===== config.mk =====
export PLATFORM = asap7
export DESIGN_NAME = cs_window_filter
export DESIGN_NICKNAME = d
export VERILOG_FILES = /design/src/rtl/cs_window_filter.sv
export SDC_FILE = /design/constraint.sdc
export NUM_CORES = 1
export LEC_CHECK = 0
export BUFFER_PORTS_ARGS = -buffer_cell BUFx2_ASAP7_75t_R
export CAP_MARGIN = 20
export CORE_MARGIN = 1.2
export CORE_UTILIZATION = 35
export CORNER = WC
export DETAILED_ROUTE_END_ITERATION = 16
export HOLD_SLACK_MARGIN = 10.0
export PLACE_DENSITY = 0.5
export SYNTH_ARGS = -nofsm -noshare
export SYNTH_HDL_FRONTEND = slang
export SYNTH_SLANG_ARGS = --single-unit

===== constraint.sdc =====
# times in ps, capacitances in fF
create_clock -name clk -period 4180 [get_ports clk]
set_clock_uncertainty 15 [all_clocks]
set_input_delay 418 -clock clk [delete_from_list [all_inputs] [get_ports clk]]
set_output_delay 418 -clock clk [all_outputs]
set_load 2 [all_outputs]

===== src/rtl/cs_window_filter.sv =====
// cs_window_filter: streaming approximate-average smoother over a sliding
// window of WIN = 2**LOG2_DIV + 1 unsigned samples.
//
// For every accepted sample that completes a full window, Xappr is the largest
// window sample not exceeding the window mean. The block then outputs
//   Y = (sum + WIN*Xappr) >> LOG2_DIV.
//
// Handshake: in_valid=1 on a rising clk edge means X is consumed at that edge.
// There is no back-pressure. out_valid is a one-cycle pulse and Y is
// meaningful only while it is high; Y holds its last value otherwise. An
// accepted sample that completes a full window produces its pulse after the
// following edge, so the input-to-output delay is two cycles.
//
// Optional build macro CS_WINDOW_ROUND_EN: when defined, Y is rounded half up
// instead of truncated. Handshake and latency are the same in both builds.
// LOG2_DIV must be in the range 1..5.
module cs_window_filter #(
  parameter  int DATA_W   = 8,
  parameter  int LOG2_DIV = 3,
  localparam int OUT_W    = DATA_W + 2
) (
  input  logic              clk,
  input  logic              reset,      // asynchronous, active low
  input  logic              flush,      // synchronous clear of window state
  input  logic              in_valid,
  input  logic [DATA_W-1:0] X,
  output logic              out_valid,
  output logic [OUT_W-1:0]  Y
);

  localparam int WIN   = (1 << LOG2_DIV) + 1;
  localparam int SUM_W = DATA_W + LOG2_DIV + 1;  // holds WIN * max sample
  localparam int T_W   = SUM_W + 1;              // holds sum + WIN*Xappr
  localparam int CNT_W = $clog2(WIN + 1);

  localparam logic [SUM_W-1:0] WIN_S = SUM_W'(WIN);
  localparam logic [T_W-1:0]   WIN_T = T_W'(WIN);
  localparam logic [CNT_W-1:0] WIN_C = CNT_W'(WIN);

  // Stage-1 state: r_win[0] is the newest sample, r_win[WIN-1] the oldest.
  logic [DATA_W-1:0] r_win [WIN];
  logic [SUM_W-1:0]  r_sum;
  logic [CNT_W-1:0]  r_fill;
  logic              r_pend;     // stage-1 holds a result that should be emitted

  // Stage-2 state.
  logic              r_out_valid;
  logic [OUT_W-1:0]  r_y;

  logic [CNT_W-1:0]  w_fill_next;
  logic [SUM_W-1:0]  w_sum_next;
  logic [DATA_W-1:0] w_xappr;
  logic [T_W-1:0]    w_t;
  logic [T_W-1:0]    w_t_adj;
  logic [OUT_W-1:0]  w_y_next;
  logic              w_emit;

  // Fill count saturates at WIN; running sum adds newest and drops oldest.
  always_comb begin
    w_fill_next = (r_fill == WIN_C) ? WIN_C : r_fill + CNT_W'(1);
    w_sum_next  = r_sum + SUM_W'(X) - SUM_W'(r_win[WIN-1]);
  end

  // Stage 1: window shift, running sum, fill count and pending-result flag.
  always_ff @(posedge clk or negedge reset) begin
    if (!reset) begin
      for (int i = 0; i < WIN; i++) r_win[i] <= '0;
      r_sum  <= '0;
      r_fill <= '0;
      r_pend <= 1'b0;
    end else if (flush) begin
      // Flush wins over a simultaneous sample, which is discarded.
      for (int i = 0; i < WIN; i++) r_win[i] <= '0;
      r_sum  <= '0;
      r_fill <= '0;
      r_pend <= 1'b0;
    end else if (in_valid) begin
      r_win[0] <= X;
      for (int i = 1; i < WIN; i++) r_win[i] <= r_win[i-1];
      r_sum  <= w_sum_next;
      r_fill <= w_fill_next;
      r_pend <= (w_fill_next == WIN_C);
    end else begin
      r_pend <= 1'b0;
    end
  end

  // Xappr: largest sample whose value times WIN does not exceed the sum,
  // i.e. the largest sample not above the mean, found without a divider.
  // The window minimum always qualifies, so a zero start value is safe.
  always_comb begin
    w_xappr = '0;
    for (int i = 0; i < WIN; i++) begin
      if ((SUM_W'(r_win[i]) * WIN_S) <= r_sum && r_win[i] > w_xappr) begin
        w_xappr = r_win[i];
      end
    end
  end

  // Result: T = sum + WIN*Xappr at full width, then divide by 2**LOG2_DIV.
  always_comb begin
    w_t = T_W'(r_sum) + (T_W'(w_xappr) * WIN_T);
`ifdef CS_WINDOW_ROUND_EN
    w_t_adj = w_t + T_W'(1 << (LOG2_DIV - 1));
`else
    w_t_adj = w_t;
`endif
    w_y_next = w_t_adj[T_W-1:LOG2_DIV];
  end

  // A flush on the edge that would register a result cancels it.
  assign w_emit = r_pend & ~flush;

  // Stage 2: register the pulse and the result; Y holds between pulses.
  always_ff @(posedge clk or negedge reset) begin
    if (!reset) begin
      r_out_valid <= 1'b0;
      r_y         <= '0;
    end else begin
      r_out_valid <= w_emit;
      if (w_emit) r_y <= w_y_next;
    end
  end

  assign out_valid = r_out_valid;
  assign Y         = r_y;

endmodule

**Word level (Yosys, flattened, before mapping)**

Index checks and enable logic that the tools add are counted.

- Bits in registers: 100
- Output and inout bits: 11
- Word-level logic and storage cells: 78

- Add/sub/neg operators: 4
- $mul: 10
- $lt $le $gt $ge: 18
- Equal/unequal tests: 2
- Multiplexer cells: 18
- Bitwise logic cells: 2
- Reduce and logical (&&, ||, !) cells: 10

Operators by type and width:

| operator | count |
|---|---|
| $mux W72 | 2 |
| $mul A8 B4 Y12 const B | 10 |
| $le A12 B12 Y1 | 9 |
| $mux W8 | 9 |
| $gt A8 B8 Y1 | 8 |
| $mux W12 | 2 |
| $add A12 B12 Y13 | 1 |
| $add A12 B8 Y12 | 1 |
| $mux W4 | 3 |
| $sub A12 B8 Y12 | 1 |
| $logic_and A1 B1 Y1 | 9 |
| $eq A4 B4 Y1 const B | 2 |
| $gt A8 B1 Y1 const B | 1 |
| $add A4 B1 Y4 const B | 1 |
| $mux W1 | 2 |
| $reduce_bool A2 Y1 | 1 |
| $and A1 B1 Y1 | 1 |
| $not A1 Y1 | 1 |

**Depth between registers and ports, before layout**

Gate-level depths: netlist of run 1.

- Depth after elaboration: 30
- Depth in mapped cells: 71
- Depth with buffers taken out: 61

**Worst setup path after synthesis of run 1**

No wires, ideal clock.

- Path type: flip-flop to flip-flop
- From: register r_win[67] (netlist name)
- To: register r_y[8], in the netlist Y[8]
- Arrival time: 3,474.3 ps
- Data required time: 4,130.2 ps
- Setup slack: 655.9 ps
- Cell stages (with the launch flop): 63
- Path buffers: 7
- Period minus slack after synthesis: 3,524.1 ps
- Path through: DFFASRHQNx1 > BUFx2 > BUFx2 > INVx1 > FAx1 > OR5x1 > OA22x2 > AO21x1 > AOI22x1 > AND5x2 > AO211x2 > AO211x2 > AND5x2 > AOI221x1 > BUFx3 > OR5x1 > OA211x2 > OR4x1 > [... 27 more ...] > AOI221x1 > AOI21x1 > OA21x2 > OA22x2 > AND4x1 > AOI221x1 > OR3x1 > NAND2x1 > XNOR2x2 > FAx1 > XNOR2x2 > OR3x1 > AO21x1 > AO221x1 > AND3x1 > OR4x1 > AOI21x1 > OA31x2

- Cells in the longest elaborated chain, start to end: 30

Ends and longest elaborated chain:

| element | RTL line | text |
|---|---|---|
| from (decl) | 41 | `logic [DATA_W-1:0] r_win [WIN];` |
| $mul A8 B4 Y12 | 94 | `if ((SUM_W'(r_win[i]) * WIN_S) <= r_sum && r_win[i] > w_xappr) begin` |
| $le A12 B12 Y1 | 94 |  |
| $logic_and A1 B1 Y1 | 94 |  |
| $mux W8 (*) | 94 |  |
| $gt A8 B8 Y1 | 94 |  |
| $logic_and A1 B1 Y1 | 94 |  |
| $mux W8 (*) | 94 |  |
| $gt A8 B8 Y1 | 94 |  |
| [... 14 more ...] | - |  |
| $gt A8 B8 Y1 | 94 |  |
| $logic_and A1 B1 Y1 | 94 |  |
| $mux W8 (*) | 94 |  |
| $gt A8 B8 Y1 | 94 |  |
| $logic_and A1 B1 Y1 | 94 |  |
| $mux W8 (*) | 94 |  |
| $mul A8 B4 Y12 (*) | 102 | `w_t = T_W'(r_sum) + (T_W'(w_xappr) * WIN_T);` |
| $add A12 B12 Y13 (*) | 102 |  |
| to (signal assigned) | 121 | `if (w_emit) r_y <= w_y_next;` |
| to (decl) | 48 | `logic [OUT_W-1:0] r_y;` |

Every way passes the cells marked *; elsewhere a longest branch is shown, timed or not.
A chain may end at the register's enable or synchronous reset.

**Worst setup path in the final report of run 1**

- From: register r_win[70] (netlist name)
- To: register r_y[8], in the netlist Y[8]

Same word-level chain as after synthesis.

==> results of run 1 <==
sequential cells by signal, summed over array words and instances, names as in the netlist:
register	count
r_win	72
r_sum	12
Y	10
r_fill	4
out_valid	1
r_pend	1
timing repair:
item | in CTS | in global routing
gates resized for setup | 0 | 0
setup buffers | 0 | 5
endpoints found under the setup margin | 0 | 2
routing by layer:
layer  vias to the layer above  part of all wire  routed length, µm  track usage
M1                        5836                 -                  -            -
M2                        9508              0.42               2292       0.2181
M3                         791              0.50               2772       0.1846
M4                          51             0.069                381      0.01344
M5                           0             0.012                 64      0.01192
M6                           0                 0                  0            0
M7                           -                 0                  0            0
worst max-delay path: cells and delay by family (launching register included):
| kind | cells | cell delay [ps] |
|---|---|---|
| AO/OA/AOI/OAI | 28 | 1705 |
| AND/OR/NAND/NOR | 18 | 1174 |
| adder cells (fa/ha/maj) | 3 | 437 |
| XOR/XNOR | 3 | 225 |
| buffers and inverters | 3 | 221 |
| flip-flops | 1 | 170 |
final cells by class:
class | count | area share
clock inverter | 7 | 0.007758
tap | 182 | 0.02456
clock buffer | 9 | 0.007286
sequential | 100 | 0.1754
tie | 100 | 0.02024
timing repair buffer | 53 | 0.01916
multi-input combinational | 1296 | 0.7090
inverter | 180 | 0.03663
cells by family (layout without fill, tap and decap cells):
kind of cell / after synthesis / in the layout / synth area share
buffers and inverters: 395 / 249 / 0.1131
DFF: 100 / 100 / 0.1759
xor gates and xnor gates: 112 / 112 / 0.08381
and+or+nand+nor: 531 / 531 / 0.2298
AOI/OAI and AO/OA: 508 / 508 / 0.2907
adders and majority gates: 145 / 145 / 0.1065
other: 1 / 100 / 0.0002029
cells in the final DEF (no fill, tap or decap), types with 5 or more instances in the layout:
master and instances:
OR4x1_ASAP7_75t_R 23, AO31x2_ASAP7_75t_R 9, AO221x1_ASAP7_75t_R 24, AND4x1_ASAP7_75t_R 13, OA211x2_ASAP7_75t_R 122, OA31x2_ASAP7_75t_R 9, INVx1_ASAP7_75t_R 178, XNOR2x2_ASAP7_75t_R 57
MAJx2_ASAP7_75t_R 91, NAND3x1_ASAP7_75t_R 10, XOR2x2_ASAP7_75t_R 48, XNOR2x1_ASAP7_75t_R 7, OR3x1_ASAP7_75t_R 48, AND3x1_ASAP7_75t_R 46, DFFASRHQNx1_ASAP7_75t_R 100, AOI211x1_ASAP7_75t_R 11
AOI22x1_ASAP7_75t_R 13, NOR3x1_ASAP7_75t_R 10, AO21x1_ASAP7_75t_R 102, OA21x2_ASAP7_75t_R 71, BUFx2_ASAP7_75t_R 46, TIEHIx1_ASAP7_75t_R 100, OA22x2_ASAP7_75t_R 13, AO22x1_ASAP7_75t_R 22
OR2x2_ASAP7_75t_R 49, FAx1_ASAP7_75t_R 54, AO211x2_ASAP7_75t_R 18, BUFx8_ASAP7_75t_R 9, AND2x2_ASAP7_75t_R 87, AO32x1_ASAP7_75t_R 16, OR5x1_ASAP7_75t_R 14, AOI221x1_ASAP7_75t_R 6
AOI21x1_ASAP7_75t_R 32, NAND2x1_ASAP7_75t_R 169, NOR2x1_ASAP7_75t_R 54, OAI22x1_ASAP7_75t_R 5, OAI21x1_ASAP7_75t_R 28
path summary, 6_finish.rpt:
kind                                            start                     to  cells after the start
min in group asynchronous                       reset       Y[1]$_DFFE_PN0P_                      1
max in group asynchronous                       reset  r_win[32]$_DFFE_PN0P_                      2
worst max register to register  r_win[70]$_DFFE_PN0P_       Y[8]$_DFFE_PN0P_                     55
worst min-delay path                 Y[1]$_DFFE_PN0P_       Y[1]$_DFFE_PN0P_                      2
worst min register to register       Y[1]$_DFFE_PN0P_       Y[1]$_DFFE_PN0P_                      2
worst max-delay path            r_win[70]$_DFFE_PN0P_       Y[8]$_DFFE_PN0P_                     55
through the flow:
| step | setup slack, ps | hold WS, ps | area, µm² | utilization | instances |
|---|---|---|---|---|---|
| after global routing | 36.69 | 92.10 | 216.1 | 0.3557 | 1927 |
| after detailed placement | 155.3 | 89.08 | 212.5 | 0.3497 | 1906 |
| after global placement | 217.8 | 88.25 | 212.5 | 0.3497 | 1906 |
| after CTS | 151.0 | 89.38 | 215.7 | 0.3550 | 1922 |
| final | 181.2 | 87.97 | 216.1 | 0.3557 | 1927 |
| after floorplan | 655.9 | 85.42 | 219.9 | - | 1891 |
==> reports/qor.txt, run 1 <==
Via count of the first global-routing pass -> 14010
Required time of the worst setup path -> 4227 ps
TritonCTS clock tree -> done
Final Cycle Share -> 0.9566
DP HPWL -> 4.087 mm
Crit. End Element -> flop
Synthesized area -> 215.6 µm²
Number of pins exceeding their max-slew limit in the final report -> 0
Slew at the pin with the worst max-slew slack -> 251.5 ps
Standard-cell rows -> 91
Register cell area after layout -> 37.91 µm²
Post-CTS Hold Buffers -> 0
Area of the core -> 607.7 µm²
H-Tree Depth -> 3
Worst setup path category -> reg -> reg
Worst relative slew slack -> 0.2141
Critical path's largest stage delay -> 228 ps
Yosys top cell area share -> 0.1759
Number of clock buffers inserted by TritonCTS -> 9
Slowest library cell on the worst path -> FAx1_ASAP7_75t_R
Number of violations of the max-capacitance limit -> 0
Distinct cell type count after synthesis -> 49
Area growth from synthesis to layout -> 0.2635%
Minimum clock period after layout -> 3999 ps
Fill cell instance count of the final layout -> 2959
Antenna Violating Nets Remaining -> 0
Top-Level Pins -> 23
Leading area contributor after synthesis -> DFFASRHQNx1_ASAP7_75t_R
Detailed-route wire length -> 5.510 mm
Routability cong. -> 0.5922
Seq/Total Area, Yosys -> 0.1759
Final setup violation count -> 0
Clock Pin Slew Worst Setup and Hold Paths -> 36 ps
Diodes inserted -> 0
Number of DRC markers in iteration 0 -> 399
Via count normalized by instance count -> 8.400
Fin. Hold Viols -> 0
Die boundary height -> 27.22 µm
Async set-reset flop share out of synthesis -> 1.000
Post-Syn Area per Cell -> 0.1203 µm²
Cell count after synthesis -> 1792
Pin count of the biggest net entering global routing -> 65
GRT Residual Overflow -> 0
Outcome -> complete, no violations
Vias -> 16190
CTS Root Cell -> BUFx8_ASAP7_75t_R
Input/output buffers -> 22
Initial standard-cell utilization of the core -> 0.3547
Worst reg2reg setup slack -> 181 ps
Most instantiated library cell after synthesis -> BUFx2_ASAP7_75t_R
Critical path startpoint category -> flop
Type of the most critical hold path -> reg -> reg
RSZ-0062 raised after global routing -> false
Die X -> 27.22 µm
Routed wire per std cell -> 2.859 µm
Number of flip-flops and latches in the synthesized netlist -> 100
Largest buffer count on any clock path -> 2
Number of DRC violations after detailed routing -> 0
Crit Path Max Fanout -> 17
WP data arrival -> 4046 ps
Clock insertion delay at the later pin of the skew report -> 90 ps
Most numerous cell types in the synthesized netlist -> BUFx2_ASAP7_75t_R, INVx1_ASAP7_75t_R, NAND2x1_ASAP7_75t_R
First-pass GRT wire length -> 8.224 mm
NumNets Final -> 1806
Final setup TNS -> 0 ps
Area of the die -> 740.7 µm²
Commonest register cell after synthesis -> DFFASRHQNx1_ASAP7_75t_R
Cell types with the largest area share after synthesis -> DFFASRHQNx1_ASAP7_75t_R, NAND2x1_ASAP7_75t_R, BUFx2_ASAP7_75t_R
All-Layer GR Usage -> 0.08864
Router iterations before antenna repair -> 4
YS warnings -> 1
Count of clock tree sinks -> 100
Share of post-route cells with drive strength above 1 -> 0.3771
Fmax achieved -> 250.1 MHz
Multi-input logic area -> 153.2 µm²
Cell seen most often among critical-path stages -> OR4x1_ASAP7_75t_R
Power of run 1 is left out: the tool's default activity adds up to more than one toggle a clock period on the data nets, which glitch-free logic cannot reach.
==> inputs of run 2 (changes only) <==
Settings changed: ABC_AREA set to 1.
==> run 2 against run 1 <==
Sequential share of layout area decreased by 2.4 points. Register-to-register slack worse by 7 ps. Final area up 16%. Cell count grew 22%. Critical path depth up 26. Routed wire length is 11% higher. Via count increased by 10%. Worst hold slack lost 19 ps.
==> reports/qor.txt, run 2 <==
Most numerous cell types in the synthesized netlist -> INVx1_ASAP7_75t_R, AOI21x1_ASAP7_75t_R, NOR2x1_ASAP7_75t_R (was BUFx2_ASAP7_75t_R, INVx1_ASAP7_75t_R, NAND2x1_ASAP7_75t_R)
Top-Level Pins -> 23 (unchanged)
Fin. Hold Viols -> 0 (unchanged)
M2 wire length -> 2.593 mm (was 2.292 mm)
NumNets Final -> 2175 (was 1806)
Total M3 wirelength after detailed routing -> 3.095 mm (was 2.772 mm)
Post-Syn Area per Cell -> 0.1186 µm² (was 0.1203 µm²)
Standard-cell rows -> 97 (was 91)
Worst reg2reg setup slack -> 174 ps (was 181 ps)
Cell seen most often among critical-path stages -> OAI21x1_ASAP7_75t_R (was OR4x1_ASAP7_75t_R)
Final setup violation count -> 0 (unchanged)
Pin count of the biggest net entering global routing -> 88 (was 65)
Routability cong. -> 0.5902 (was 0.5922)
Number of DRC markers in iteration 0 -> 331 (was 399)
TritonCTS clock tree -> done (unchanged)
Hold Crit Depth -> 1 (was 2)
Distinct cell type count after synthesis -> 46 (was 49)
Origin of the worst setup path -> r_win[70]$_DFFE_PN0P_ (unchanged)
Total of cells resized after clock tree synthesis -> 0 (unchanged)
Cell count after synthesis -> 2056 (was 1792)
Slew at the pin with the worst max-slew slack -> 272.8 ps (was 251.5 ps)
Antenna Violating Nets Remaining -> 0 (unchanged)
Yosys top cell area share -> 0.1554 (was 0.1759)
Total length of routed M4 wires -> 381 µm (unchanged)
CTS Root Cell -> BUFx8_ASAP7_75t_R (unchanged)
Max layer used -> M5 (unchanged)
YS warnings -> 1 (unchanged)
Fmax achieved -> 249.6 MHz (was 250.1 MHz)
Critical path's largest stage delay -> 128 ps (was 228 ps)
GRT Residual Overflow -> 0 (unchanged)
Clock Pin Slew Worst Setup and Hold Paths -> 32 ps (was 36 ps)
Area of the die -> 829.2 µm² (was 740.7 µm²)
Critical Path Sink -> Y[5]$_DFFE_PN0P_ (was Y[8]$_DFFE_PN0P_)
DP HPWL -> 4.701 mm (was 4.087 mm)
Number of buffers inserted to repair setup after CTS -> 0 (unchanged)
Commonest cells after routing, fill and taps aside -> INVx1_ASAP7_75t_R, AOI21x1_ASAP7_75t_R, NOR2x1_ASAP7_75t_R (was INVx1_ASAP7_75t_R, NAND2x1_ASAP7_75t_R, OA211x2_ASAP7_75t_R)
Number of clock buffers inserted by TritonCTS -> 9 (unchanged)
Worst relative slew slack -> 0.1475 (was 0.2141)
Input/output buffers -> 22 (unchanged)
Via count normalized by instance count -> 7.563 (was 8.400)
Slowest library cell on the worst path -> DFFASRHQNx1_ASAP7_75t_R (was FAx1_ASAP7_75t_R)
Area of the core -> 690.2 µm² (was 607.7 µm²)
Count of clock tree sinks -> 100 (unchanged)
Share of post-route cells with drive strength above 1 -> 0.1557 (was 0.3771)
Number of flip-flops under the largest register name -> 72 (unchanged)
Detailed-route wire length -> 6.120 mm (was 5.510 mm)
Cell types with the largest area share after synthesis -> DFFASRHQNx1_ASAP7_75t_R, AOI21x1_ASAP7_75t_R, OAI21x1_ASAP7_75t_R (was DFFASRHQNx1_ASAP7_75t_R, NAND2x1_ASAP7_75t_R, BUFx2_ASAP7_75t_R)
Area after detailed placement -> 247.6 µm² (was 212.5 µm²)
Endpoint of the worst-slack reg-to-reg timing path -> Y[5]$_DFFE_PN0P_ (was Y[8]$_DFFE_PN0P_)
Diodes inserted -> 0 (unchanged)
Die boundary height -> 28.80 µm (was 27.22 µm)
Commonest register cell after synthesis -> DFFASRHQNx1_ASAP7_75t_R (unchanged)
Router iterations before antenna repair -> 4 (unchanged)
Seq/Total Area, Yosys -> 0.1554 (was 0.1759)
Via count of the first global-routing pass -> 16130 (was 14010)
Number of violations of the max-capacitance limit -> 0 (unchanged)
All-Layer GR Usage -> 0.08908 (was 0.08864)
Number of flip-flops and latches in the synthesized netlist -> 100 (unchanged)
Die X -> 28.80 µm (was 27.22 µm)
Outcome -> complete, no violations (unchanged)
Type of the most critical hold path -> reg -> reg (unchanged)
Post-CTS Hold Buffers -> 0 (unchanged)
Most instantiated library cell after synthesis -> INVx1_ASAP7_75t_R (was BUFx2_ASAP7_75t_R)
Synthesized area -> 243.9 µm² (was 215.6 µm²)
R2r startpoint -> r_win[70]$_DFFE_PN0P_ (unchanged)
Vias -> 17820 (was 16190)
Worst setup path category -> reg -> reg (unchanged)
RSZ-0062 raised after global routing -> false (unchanged)
Area growth from synthesis to layout -> 3.001% (was 0.2635%)
Leading area contributor after synthesis -> DFFASRHQNx1_ASAP7_75t_R (unchanged)
Number of DRC violations after detailed routing -> 0 (unchanged)
Async set-reset flop share out of synthesis -> 1.000 (unchanged)
Final setup TNS -> 0 ps (unchanged)
Largest buffer count on any clock path -> 2 (unchanged)
First-pass GRT wire length -> 9.302 mm (was 8.224 mm)
Crit. End Element -> flop (unchanged)
Clock insertion delay at the later pin of the skew report -> 87 ps (was 90 ps)
Crit Path Max Fanout -> 13 (was 17)
Final Cycle Share -> 0.9583 (was 0.9566)
H-Tree Depth -> 3 (unchanged)
Register name with the most flops -> r_win (unchanged)
Initial standard-cell utilization of the core -> 0.3533 (was 0.3547)
Number of cells traversed by the worst register-to-register path -> 81 (was 55)
Number of pins exceeding their max-slew limit in the final report -> 0 (unchanged)
WP data arrival -> 4043 ps (was 4046 ps)
Critical path startpoint category -> flop (unchanged)
Final instance area -> 251.2 µm² (was 216.1 µm²)
Required time of the worst setup path -> 4217 ps (was 4227 ps)
Routed wire per std cell -> 2.598 µm (was 2.859 µm)
Minimum clock period after layout -> 4006 ps (was 3999 ps)
Commonest non-fill, non-tap cell in the layout -> INVx1_ASAP7_75t_R (unchanged)
==> run 2: final cells by class <==
cell class	count	area, µm²
clock inverter	4	0.3791
tap	243	7.086
tie	100	4.374
multi-input combinational	1484	178.6
sequential	100	37.91
clock buffer	11	1.983
inverter	343	15.22
timing repair buffer	71	5.672
fill	3415	439.0
==> run 2: how the worst min path moves through the flow <==
stage	end	start	slack, ps
2_1_floorplan	Y[9]$_DFFE_PN0P_	Y[9]$_DFFE_PN0P_	64
3_3_place_gp	Y[9]$_DFFE_PN0P_	Y[9]$_DFFE_PN0P_	69
3_5_place_dp	Y[9]$_DFFE_PN0P_	Y[9]$_DFFE_PN0P_	69
4_1_cts	Y[9]$_DFFE_PN0P_	Y[9]$_DFFE_PN0P_	69
5_1_grt	Y[9]$_DFFE_PN0P_	Y[9]$_DFFE_PN0P_	73
6_report	Y[9]$_DFFE_PN0P_	Y[9]$_DFFE_PN0P_	69
==> run 2: cell families after synthesis <==
| logic type | count (synthesis) | synth area share |
|---|---|---|
| other | 1 | 0.0001794 |
| adder cells (fa/ha/maj) | 68 | 0.05273 |
| flip-flops | 100 | 0.1554 |
| AND/OR/NAND/NOR | 624 | 0.2770 |
| buffers and inverters | 471 | 0.1122 |
| AO/OA/AOI/OAI | 700 | 0.3417 |
| XOR/XNOR | 92 | 0.06074 |
==> run 2: worst max-delay path, delay by kind of cell (launching register included) <==
family          cells  cell delay, ps
xor+xnor            3             145
compound gates     29            1207
fa+ha+maj           2             242
simple gates       34            1179
flops               1             128
buf+inv            13            1020
==> run 2: routing by layer <==
metal,up-vias,global-route usage
M6,0,0
M4,41,0.01306
M5,0,0.007999
M7,-,0
M2,10390,0.2214
M3,737,0.1870
M1,6651,-
==> run 2: per-stage QoR <==
stage | setup slack [ps] | hold slack, ps | cells | utilization
after floorplan | 947.5 | 64.07 | 2155 | -
after global placement | 208.5 | 69.34 | 2328 | 0.3587
after detailed placement | 155.0 | 68.79 | 2328 | 0.3587
after CTS | 150.4 | 68.77 | 2343 | 0.3621
after global routing | 3.468 | 73.40 | 2356 | 0.3640
final | 174.1 | 68.61 | 2356 | 0.3640
Power of run 2 is left out for the same reason.
==> inputs of run 3 (changes only) <==
Settings changed: CORE_MARGIN 1.2 to 1, RECOVER_POWER set to 100, TNS_END_PERCENT set to 50.
==> run 3 against run 2 <==
The run now ends with max-slew violations unresolved. Die area decreased by 2.8%. First-iteration DRC count decreased by 11%. Sequential share of layout area decreased by 0.073 points. Register-to-register slack improved by 8 ps. Fmax increased by 0.20%. Final area increased by 0.49%. Flip-flop and latch count unchanged. Via count decreased by 0.77%. Setup slack improved by 8.0 ps. Critical path type unchanged. Critical endpoint is now Y[8]$_DFFE_PN0P_.
==> reports/qor.txt, run 3 (synthesis results as in run 2) <==
Outcome -> complete, but fails checks (was complete, no violations)
Failing checks -> max-slew violations
TritonCTS clock tree -> done (unchanged)
Cell seen most often among critical-path stages -> NOR2x1_ASAP7_75t_R (was OAI21x1_ASAP7_75t_R)
Area growth from synthesis to layout -> 3.504% (was 3.001%)
Detailed-route wire length -> 6.092 mm (was 6.120 mm)
Antenna Violating Nets Remaining -> 0 (unchanged)
Share of post-route cells with drive strength above 1 -> 0.1607 (was 0.1557)
Count of clock tree sinks -> 100 (unchanged)
Fill cell instance count of the final layout -> 3441 (was 3415)
Number of pins exceeding their max-slew limit in the final report -> 257 (was 0)
GRT Residual Overflow -> 0 (unchanged)
Initial standard-cell utilization of the core -> 0.3533 (unchanged)
Number of buffers inserted to repair setup after CTS -> 0 (unchanged)
H-Tree Depth -> 3 (unchanged)
Sum of buffers and inverters on the critical path -> 11 (was 13)
Commonest non-fill, non-tap cell in the layout -> INVx1_ASAP7_75t_R (unchanged)
Area of the die -> 806.3 µm² (was 829.2 µm²)
Crit Path Max Fanout -> 13 (unchanged)
Final setup TNS -> 0 ps (unchanged)
Slowest library cell on the worst path -> DFFASRHQNx1_ASAP7_75t_R (unchanged)
NumNets Final -> 2190 (was 2175)
Minimum clock period after layout -> 3998 ps (was 4006 ps)
Final Cycle Share -> 0.9564 (was 0.9583)
WP data arrival -> 4036 ps (was 4043 ps)
Clock Pin Slew Worst Setup and Hold Paths -> 31 ps (was 32 ps)
Commonest cells after routing, fill and taps aside -> INVx1_ASAP7_75t_R, AOI21x1_ASAP7_75t_R, NOR2x1_ASAP7_75t_R (unchanged)
Routability cong. -> 0.5800 (was 0.5902)
Type of the most critical hold path -> reg -> reg (unchanged)
Diodes inserted -> 0 (unchanged)
Worst setup path category -> reg -> reg (unchanged)
Die boundary height -> 28.40 µm (was 28.80 µm)
DP HPWL -> 4.673 mm (was 4.701 mm)
Crit. End Element -> flop (unchanged)
Total M3 wirelength after detailed routing -> 3.149 mm (was 3.095 mm)
Vias -> 17680 (was 17820)
Post-CTS Hold Buffers -> 0 (unchanged)
Fmax achieved -> 250.1 MHz (was 249.6 MHz)
First-pass GRT wire length -> 9.192 mm (was 9.302 mm)
All-Layer GR Usage -> 0.09157 (was 0.08908)
Clock insertion delay at the later pin of the skew report -> 87 ps (about the same)
Critical path startpoint category -> flop (unchanged)
Number of violations of the max-capacitance limit -> 0 (unchanged)
Routed wire per std cell -> 2.569 µm (was 2.598 µm)
Critical path's largest stage delay -> 127 ps (was 128 ps)
Number of DRC violations after detailed routing -> 0 (unchanged)
Die X -> 28.40 µm (was 28.80 µm)
Input/output buffers -> 22 (unchanged)
M2 wire length -> 2.524 mm (was 2.593 mm)
Total of cells resized after clock tree synthesis -> 0 (unchanged)
Number of flip-flops under the largest register name -> 72 (unchanged)
Top-Level Pins -> 23 (unchanged)
Via count normalized by instance count -> 7.457 (was 7.563)
Fin. Hold Viols -> 0 (unchanged)
Slew at the pin with the worst max-slew slack -> 464.2 ps (was 272.8 ps)
Standard-cell rows -> 97 (unchanged)
Number of clock buffers inserted by TritonCTS -> 9 (unchanged)
Required time of the worst setup path -> 4218 ps (was 4217 ps)
Area of the core -> 690.2 µm² (unchanged)
Pre-CTS setup slack -> 131.1 ps (was 155.0 ps)
Via count of the first global-routing pass -> 16200 (was 16130)
Number of DRC markers in iteration 0 -> 293 (was 331)
Final setup slack of the worst path -> 182.1 ps (was 174.1 ps)
Register name with the most flops -> r_win (unchanged)
Family of cells with the greatest summed delay on the critical path -> simple AND/OR/NAND/NOR gates (was compound AO/OA/AOI/OAI gates)
RSZ-0062 raised after global routing -> false (unchanged)
Final setup violation count -> 0 (unchanged)
Pin count of the biggest net entering global routing -> 88 (unchanged)
CTS Root Cell -> BUFx8_ASAP7_75t_R (unchanged)
Router iterations before antenna repair -> 4 (unchanged)
Worst relative slew slack -> -0.4506 (was 0.1475)
Total length of routed M4 wires -> 353 µm (was 381 µm)
Largest buffer count on any clock path -> 2 (unchanged)
run 3: cell type report:
| type | count | area [µm²] | area share |
|---|---|---|---|
| Tie cell | 100 | 4.374 | 0.01733 |
| Tap cell | 243 | 7.086 | 0.02807 |
| Timing Repair Buffer | 86 | 6.984 | 0.02767 |
| Clock buffer | 10 | 1.750 | 0.006932 |
| Clock inverter | 5 | 0.6415 | 0.002542 |
| Sequential cell | 100 | 37.91 | 0.1502 |
| Inverter | 343 | 15.22 | 0.06030 |
| Multi-Input combinational cell | 1484 | 178.4 | 0.7070 |
run 3: final timing paths:
check,cells past startpoint,start,endpoint,slack [ps]
setup reg to reg,84,r_win[70]$_DFFE_PN0P_,Y[8]$_DFFE_PN0P_,182
min in group asynchronous,1,reset,Y[1]$_DFFE_PN0P_,377
setup / recovery,84,r_win[70]$_DFFE_PN0P_,Y[8]$_DFFE_PN0P_,182
hold / removal,1,Y[9]$_DFFE_PN0P_,Y[9]$_DFFE_PN0P_,69
max in group asynchronous,2,reset,r_win[0]$_DFFE_PN0P_,3438
hold reg to reg,1,Y[9]$_DFFE_PN0P_,Y[9]$_DFFE_PN0P_,69
run 3: through the flow:
step | utilization | hold slack [ps] | cell area, µm² | cells
after CTS | 0.3626 | 70.41 | 250.3 | 2346
after global placement | 0.3591 | 69.37 | 247.9 | 2331
after detailed placement | 0.3591 | 69.16 | 247.9 | 2331
after global routing | 0.3657 | 73.12 | 252.4 | 2371
final | 0.3657 | 69.03 | 252.4 | 2371
after floorplan | - | 64.07 | 248.2 | 2155
run 3: per-layer routing:
| layer | GRT usage | vias to the layer above | part of all wire |
|---|---|---|---|
| M6 | 0 | 0 | 0 |
| M4 | 0.01511 | 51 | 0.058 |
| M2 | 0.2227 | 10270 | 0.41 |
| M1 | - | 6678 | - |
| M7 | 0 | - | 0 |
| M3 | 0.1953 | 678 | 0.52 |
| M5 | 0.008906 | 0 | 0.011 |
Power of run 3 is left out for the same reason.
